===== src/rtl/muldiv_unit.sv =====
// muldiv_unit: iterative RV32M multiply/divide unit (radix-2 shift-add and
// restoring divide on operand magnitudes, sign fix-up in a final cycle).
// Ports:
//   clk, rst_n           clock, asynchronous active-low reset
//   start, kill          request (accepted in IDLE only), synchronous abort
//   op                   RV32M funct3 (0 MUL .. 7 REMU)
//   operand1, operand2   rs1 / rs2 values, sampled with start
//   busy                 high while an operation is in flight
//   valid                one-cycle pulse when result is updated
//   result               registered result, held until the next operation
module muldiv_unit #(
   parameter int unsigned XLEN = 32
) (
   input  logic            clk,
   input  logic            rst_n,
   input  logic            start,
   input  logic            kill,
   input  logic [2:0]      op,
   input  logic [XLEN-1:0] operand1,
   input  logic [XLEN-1:0] operand2,
   output logic            busy,
   output logic            valid,
   output logic [XLEN-1:0] result
);

   localparam int unsigned CW = $clog2(XLEN);
   localparam int unsigned PW = 2 * XLEN;
   localparam logic [XLEN-1:0] MIN_NEG = {1'b1, {(XLEN-1){1'b0}}};

   typedef enum logic [1:0] {IDLE, CALC, FIX, DONE} state_t;

   state_t          state_q, state_d;
   logic [2:0]      op_q, op_d;
   logic            neg_q, neg_d;
   logic [CW-1:0]   cnt_q, cnt_d;
   logic [XLEN-1:0] mag1_q, mag1_d;
   logic [XLEN-1:0] mag2_q, mag2_d;
   logic [PW-1:0]   acc_q, acc_d;
   logic [XLEN-1:0] quo_q, quo_d;
   logic [XLEN-1:0] rem_q, rem_d;
   logic [XLEN-1:0] result_d;
   logic            busy_d, valid_d;

   // Operand decode for the start cycle
   logic            signed1, signed2, s1, s2;
   logic [XLEN-1:0] a_mag, b_mag;
   logic            div_zero, div_ovf;

   always_comb begin
      signed1  = ~(op[0] & (op[1] | op[2]));
      signed2  = signed1 & (op != 3'd2);
      s1       = operand1[XLEN-1] & signed1;
      s2       = operand2[XLEN-1] & signed2;
      a_mag    = s1 ? (~operand1 + XLEN'(1)) : operand1;
      b_mag    = s2 ? (~operand2 + XLEN'(1)) : operand2;
      div_zero = op[2] & (operand2 == '0);
      div_ovf  = op[2] & ~op[0] & (operand1 == MIN_NEG) & (&operand2);
   end

   // One iteration of shift-add multiply and restoring divide
   logic [XLEN:0]   msum, trial, diff;
   logic            fits;
   logic [PW-1:0]   acc_step;
   logic [XLEN-1:0] quo_step, rem_step;

   always_comb begin
      msum     = {1'b0, acc_q[PW-1:XLEN]} + (acc_q[0] ? {1'b0, mag1_q} : '0);
      acc_step = {msum, acc_q[XLEN-1:1]};
      trial    = {rem_q, quo_q[XLEN-1]};
      diff     = trial - {1'b0, mag2_q};
      fits     = ~diff[XLEN];
      rem_step = fits ? diff[XLEN-1:0] : trial[XLEN-1:0];
      quo_step = {quo_q[XLEN-2:0], fits};
   end

   // Sign fix-up and result select
   logic [PW-1:0]   prod_fix;
   logic [XLEN-1:0] quo_fix, rem_fix, sel_fix;

   always_comb begin
      prod_fix = neg_q ? (~acc_q + PW'(1)) : acc_q;
      quo_fix  = neg_q ? (~quo_q + XLEN'(1)) : quo_q;
      rem_fix  = neg_q ? (~rem_q + XLEN'(1)) : rem_q;
      if (op_q[2])           sel_fix = op_q[1] ? rem_fix : quo_fix;
      else if (op_q[1:0] == 2'd0) sel_fix = prod_fix[XLEN-1:0];
      else                   sel_fix = prod_fix[PW-1:XLEN];
   end

   // Next-state and datapath update
   always_comb begin
      state_d  = state_q;
      op_d     = op_q;
      neg_d    = neg_q;
      cnt_d    = cnt_q;
      mag1_d   = mag1_q;
      mag2_d   = mag2_q;
      acc_d    = acc_q;
      quo_d    = quo_q;
      rem_d    = rem_q;
      result_d = result;

      case (state_q)
         IDLE: begin
            if (start) begin
               op_d = op;
               if (div_zero) begin
                  result_d = op[1] ? operand1 : '1;
                  state_d  = DONE;
               end else if (div_ovf) begin
                  result_d = op[1] ? '0 : operand1;
                  state_d  = DONE;
               end else begin
                  neg_d   = (op[2] & op[1]) ? s1 : (s1 ^ s2);
                  mag1_d  = a_mag;
                  mag2_d  = b_mag;
                  acc_d   = {{XLEN{1'b0}}, b_mag};
                  quo_d   = a_mag;
                  rem_d   = '0;
                  cnt_d   = '0;
                  state_d = CALC;
               end
            end
         end
         CALC: begin
            if (op_q[2]) begin
               quo_d = quo_step;
               rem_d = rem_step;
            end else begin
               acc_d = acc_step;
            end
            cnt_d = cnt_q + CW'(1);
            if (cnt_q == CW'(XLEN - 1)) state_d = FIX;
         end
         FIX: begin
            result_d = sel_fix;
            state_d  = DONE;
         end
         DONE:    state_d = IDLE;
         default: state_d = IDLE;
      endcase

      // Flush overrides everything, including a start in IDLE
      if (kill) begin
         state_d  = IDLE;
         result_d = result;
      end

      busy_d  = (state_d != IDLE);
      valid_d = (state_d == DONE);
   end

   // State and datapath registers
   always_ff @(posedge clk or negedge rst_n) begin
      if (!rst_n) begin
         state_q <= IDLE;
         op_q    <= '0;
         neg_q   <= 1'b0;
         cnt_q   <= '0;
         mag1_q  <= '0;
         mag2_q  <= '0;
         acc_q   <= '0;
         quo_q   <= '0;
         rem_q   <= '0;
         result  <= '0;
         busy    <= 1'b0;
         valid   <= 1'b0;
      end else begin
         state_q <= state_d;
         op_q    <= op_d;
         neg_q   <= neg_d;
         cnt_q   <= cnt_d;
         mag1_q  <= mag1_d;
         mag2_q  <= mag2_d;
         acc_q   <= acc_d;
         quo_q   <= quo_d;
         rem_q   <= rem_d;
         result  <= result_d;
         busy    <= busy_d;
         valid   <= valid_d;
      end
   end

endmodule


===== config.mk =====
export PLATFORM = asap7
export DESIGN_NAME = muldiv_unit
export DESIGN_NICKNAME = d
export VERILOG_FILES = /design/src/rtl/muldiv_unit.sv
export SDC_FILE = /design/constraint.sdc
export NUM_CORES = 1
export LEC_CHECK = 0
export BUFFER_PORTS_ARGS = -buffer_cell BUFx3_ASAP7_75t_R
export CAP_MARGIN = 0
export CORE_ASPECT_RATIO = 1.75
export CORE_MARGIN = 2.5
export CORE_UTILIZATION = 50
export CORNER = TC
export DETAILED_ROUTE_END_ITERATION = 10
export PLACE_DENSITY = 0.69
export SLEW_MARGIN = 20
export SYNTH_ARGS = -nofsm -noshare
export SYNTH_HDL_FRONTEND = slang
export SYNTH_SLANG_ARGS = --single-unit
export TNS_END_PERCENT = 30

===== constraint.sdc =====
# times in ps, capacitances in fF
create_clock -name clk -period 1815 [get_ports clk]
set_clock_uncertainty 5 [all_clocks]
set_input_delay 272.25 -clock clk [delete_from_list [all_inputs] [get_ports clk]]
set_output_delay 272.25 -clock clk [all_outputs]
set_load 3 [all_outputs]

=== Word level (Yosys, flattened, before mapping) ===
Cells that the tools add are included.

* Bits in registers: 237
* Input bits: 71
* Output and inout bits: 34
* Word-level logic and storage cells: 110

* $add $sub $neg: 8
* Eq/ne operators: 13
* Multiplexer cells: 42
* Bitwise operators: 22
* Reduce and logical (&&, ||, !) cells: 13

{| class="wikitable"
|+ Operators with widths
! operator !! number
|-
| $mux W32 || 22
|-
| $mux W64 || 5
|-
| $pmux W32 S2 || 3
|-
| $add A32 B1 Y32 const B || 4
|-
| $not A32 Y32 || 4
|-
| $pmux W64 S2 || 1
|-
| $add A64 B1 Y64 const B || 1
|-
| $not A64 Y64 || 1
|-
| $add A32 B32 Y33 || 1
|-
| $sub A33 B32 Y33 || 1
|-
| $eq A32 B32 Y1 const B || 1
|-
| $logic_not A32 Y1 || 1
|-
| $reduce_and A32 Y1 || 1
|-
| $mux W5 || 3
|-
| $reduce_and A4 Y1 || 3
|-
| $mux W2 || 5
|-
| $ne A2 B2 Y1 const B || 5
|-
| $pmux W5 S2 || 1
|-
| $reduce_and A5 Y1 || 2
|-
| $and A1 B1 Y1 || 9
|-
| $pmux W2 S4 || 1
|-
| $eq A2 B2 Y1 const B || 3
|-
| $not A1 Y1 || 6
|-
| $reduce_bool A2 Y1 || 3
|-
| 10 further kinds || 11
|}

=== Logic depth before layout (Yosys ltp) ===
* Depth in word-level cells: 10
* Depth in mapped cells: 18
* Gate-level depth less buffers: 13

=== Least setup slack after synthesis ===
No wires, ideal clock.

* Path kind: input to register
* From: input operand1[4]
* To: register acc_q[58]
* Library setup time: 27.9 ps
* Arrival time: 709.9 ps
* Data required time: 1,782.1 ps
* Setup slack: 1,072.2 ps
* Stages: 13
* Path buffers: 3
* Cell sequence: OR5x1 OR4x1 OR3x1 OR5x1 OR3x2 OA21x2 BUFx6f AND3x1 AO21x1 AND2x4 BUFx3 BUFx3 OAI21x1

* Word-level cells in the longest chain between the ends: 5

{| class="wikitable"
|+ Ends and longest elaborated chain
! item !! RTL line !! RTL
|-
| start, declared || 19 || <nowiki>input logic [XLEN-1:0] operand1,</nowiki>
|-
| $eq A32 B32 Y1 || 57 || <nowiki>div_ovf = op[2] & ~op[0] & (operand1 == MIN_NEG) & (&operand2);</nowiki>
|-
| $and A1 B1 Y1 (2 in series) || 57 ||
|-
| $ne A2 B2 Y1 (no source line) || n/a ||
|-
| $reduce_and A5 Y1 (no source line) || n/a ||
|-
| end signal, assigned || 161 || <nowiki>acc_q <= '0;</nowiki>
|-
| end signal, assigned || 174 || <nowiki>acc_q <= acc_d;</nowiki>
|-
| end, declared || 38 || <nowiki>logic [PW-1:0] acc_q, acc_d;</nowiki>
|}

No other way between the ends.
A chain may end at the register's enable or synchronous reset.

=== Final worst setup path ===
* From: input operand1[4]
* To: register result[6]

* Word-level cells in the longest chain between the ends: 5

{| class="wikitable"
|+ Ends and longest elaborated chain
! item !! RTL line !! RTL
|-
| $eq A32 B32 Y1 || 57 ||
|-
| $and A1 B1 Y1 (2 in series) || 57 ||
|-
| $ne A3 B3 Y1 (no source line) || n/a ||
|-
| $reduce_and A4 Y1 (no source line) || n/a ||
|-
| end signal, assigned || 177 || <nowiki>result <= result_d;</nowiki>
|-
| end, declared || 23 || <nowiki>output logic [XLEN-1:0] result</nowiki>
|}

No other way between the ends.

==> impl_metrics.py <==
metrics = {
    "outcome": {
        "status": "finished clean",
    },
    "sta": {
        "rsz0062_at_grt": "false",
        "whs_ps": 52.5,
        "fin_crit_ps": 895,
        "finalSetupViolCount": 0,
        "setup_slack_ps": 920,
        "maxSlewViolCount": 0,
        "slew_headroom": 0.236,
        "worst_pin_slew_ps": 245,
        "finalSetupTns_ps": 0,
        "hold_viol_final": 0,
        "fin_crit_sh": 0.493,
        "max_freq_mhz": 1120,
    },
    "floorplanning": {
        "dieArea_um2": 939,
        "rows": 124,
        "dieWidth_um": 24.3,
        "dieHeight_um": 38.7,
        "num_io_pins": 105,
        "start_util": 0.506,
        "core_area_um2": 642,
    },
    "finish": {
        "antennaDiodeCount": 0,
        "drive_above_1_share": 0.359,
        "final_core_util": 0.540,
        "nFillCells": 3461,
        "nNetsFinal": 2804,
        "area_growth_pct": 6.74,
    },
    "clocking": {
        "cts_max_level": 1,
        "insertion_delay_ps": 90,
        "numCtsBuffers": 15,
        "root_buffer": "BUFx8",
        "cts-resized-gates": 0,
        "cts-hold-fix-buffers": 0,
        "cts_tree": "built",
        "cts.sinks": 237,
        "clk_pin_slew_worst_paths_ps": 17,
        "cts_max_path_buffers": 3,
        "cts_setup_buffers": 0,
    },
    "worst_setup_path": {
        "required_ps": 1877,
        "crit_arrival_ps": 956,
        "crit_fanout": 35,
        "crit_path_end_kind": "flop",
        "rr_worst_depth": 13,
        "cp-start-kind": "input port",
        "crit_type": "input port to flop",
    },
    "synth": {
        "ys_ff_latch": 237,
        "ys.flop_type": "DFFASRHQNx1",
        "netlist-cell-type-count": 46,
        "synthArstFlopShare": 1.00,
        "synth-warning-count": 1,
        "seq_area_frac_synth": 0.277,
        "syn_inst": 2531,
        "avgSynthCellArea_um2": 0.128,
        "syn_area_um2": 325,
    },
    "global_routing": {
        "grt.total_usage": 0.115,
        "grt_overflow": 0,
        "grt_pass1_vias": 22400,
        "grt_max_degree": 111,
        "grt_pass1_wl_mm": 13.5,
    },
    "drt": {
        "dr.pass1.iters": 4,
        "drtIter0Drc": 647,
        "ant_nets": 0,
        "detailroute.via_count": 25400,
        "via_per_inst": 8.52,
        "drc_errors": 0,
        "routedWlPerCell_um": 3.13,
        "wl_mm": 9.34,
    },
    "pwr": {
        "irDropWorstVdd_mv": 0.835,
        "power.density_nw_per_um2": 2070,
        "power_leakage_nw": 265,
        "p_total_mw": 0.719,
    },
    "placement": {
        "portBuffers": 104,
        "pre_cts_slack_ps": 860,
        "dp_hpwl_mm": 7.27,
        "gp_congestion": 0.630,
    },
    "min_path": {
        "min_path_cells": 1,
        "hold_class": "flop to flop",
    },
    "job": {
        "cap_violations": 0,
    },
}
final timing paths:
check / start / slack, ps / endpoint
worst max-delay path: operand1[4] / 920 / result[6]$_DFFE_PN0P_
worst min-delay path: result[22]$_DFFE_PN0P_ / 52 / result[22]$_DFFE_PN0P_
worst max register to register: quo_q[31]$_DFFE_PN0P_ / 1149 / rem_q[15]$_DFFE_PN0P_
worst min register to register: result[22]$_DFFE_PN0P_ / 52 / result[22]$_DFFE_PN0P_
max in group asynchronous: rst_n / 1454 / result[28]$_DFFE_PN0P_
min in group asynchronous: rst_n / 172 / acc_q[41]$_DFFE_PN0P_
cell type report:
cell class | instances | area [um2] | share of cell area
clock buffer | 18 | 4.83 | 0.0139
clock inverter | 5 | 0.671 | 0.00194
inverter | 192 | 8.41 | 0.0243
multi-input combinational | 1919 | 212 | 0.613
sequential | 237 | 89.8 | 0.259
tap | 248 | 7.23 | 0.0209
tie | 237 | 10.4 | 0.0299
timing repair buffer | 129 | 12.7 | 0.0367
synth_stat cells (11+ instances only):
master / count / area share
OR2x2: 51 / 0.014
INVx1: 191 / 0.026
DFFASRHQNx1: 237 / 0.28
OA211x2: 119 / 0.043
OA21x2: 117 / 0.037
MAJx2: 75 / 0.030
OR4x1: 11 / 0.0035
OAI22x1: 17 / 0.0076
OR3x1: 89 / 0.024
BUFx3: 13 / 0.0035
AND3x1: 131 / 0.035
AOI211x1: 12 / 0.0065
AND5x1: 24 / 0.0086
AO32x1: 42 / 0.015
XNOR2x2: 234 / 0.12
AO21x1: 290 / 0.078
AOI21x1: 80 / 0.029
AO221x1: 20 / 0.0090
XOR2x2: 54 / 0.027
OAI21x1: 42 / 0.015
BUFx2: 162 / 0.036
AND2x2: 157 / 0.042
NOR2x1: 72 / 0.019
AND4x1: 61 / 0.019
NAND3x1: 24 / 0.012
NAND2x1: 148 / 0.040
power breakdown:
part	switching (mW)	leakage, nW	internal [mW]
logic	0.178	217	0.204
registers	0.0572	40.1	0.163
clock network	0.0591	8.00	0.0573
cells in the final DEF (no fill, tap or decap), drive strengths merged:
cell type / instances
AO21: 290
DFFASRHQN: 237
TIEHI: 237
XNOR2: 234
INV: 196
AND2: 158
NAND2: 149
BUF: 147
AND3: 132
OA211: 119
OA21: 117
OR3: 91
AOI21: 80
MAJ: 75
NOR2: 72
AND4: 61
XOR2: 54
OR2: 51
OAI21: 42
AO32: 42
AND5: 24
NAND3: 24
AO221: 20
OAI22: 17
AOI211: 12
OR4: 11
AOI22: 8
AO22: 7
OA31: 7
OR5: 6
OA22: 6
NOR3: 2
AO211: 2
FA: 2
AO31: 1
OA222: 1
OA221: 1
AOI221: 1
CKINVDC: 1
layer usage:
metal,track usage,up-vias,routed length [um]
M7,0.00266,-,25
M6,0.000197,4,2
M5,0.0545,6,689
M4,0.0241,218,864
M3,0.257,1686,4940
M2,0.220,14500,2820
M1,-,9022,-
worst max-delay path: stages:
cell	delay (ps)
BUFx3	18
OR5x1	59
OR4x1	49
OR3x1	42
OR5x1	66
OR3x2	56
OA21x2	62
OA21x2	43
OR3x2	35
BUFx3	46
INVx2	88
OA21x2	39
AND3x1	27
AO21x1	17
metrics by stage:
step	cell area, um2	cells
after floorplan	335	2767
after global placement	339	2957
after detailed placement	339	2957
after CTS	345	2980
after global routing	346	2985
final	346	2985
logic make-up after synthesis:
kind of cell / synth area share
other: 0.000135
xor gates and xnor gates: 0.142
buffers and inverters: 0.0687
DFF: 0.277
adders and majority gates: 0.0316
and+or+nand+nor: 0.223
AOI/OAI and AO/OA: 0.258
sequential cells by signal, summed over array words and instances, names as in the netlist, 2 cells and up:
name,flops
cnt_q,5
quo_q,32
mag2_q,32
op_q,3
mag1_q,32
result,32
rem_q,32
state_q,2
acc_q,64
No activity file was read; power rests on OpenSTA's default activity.
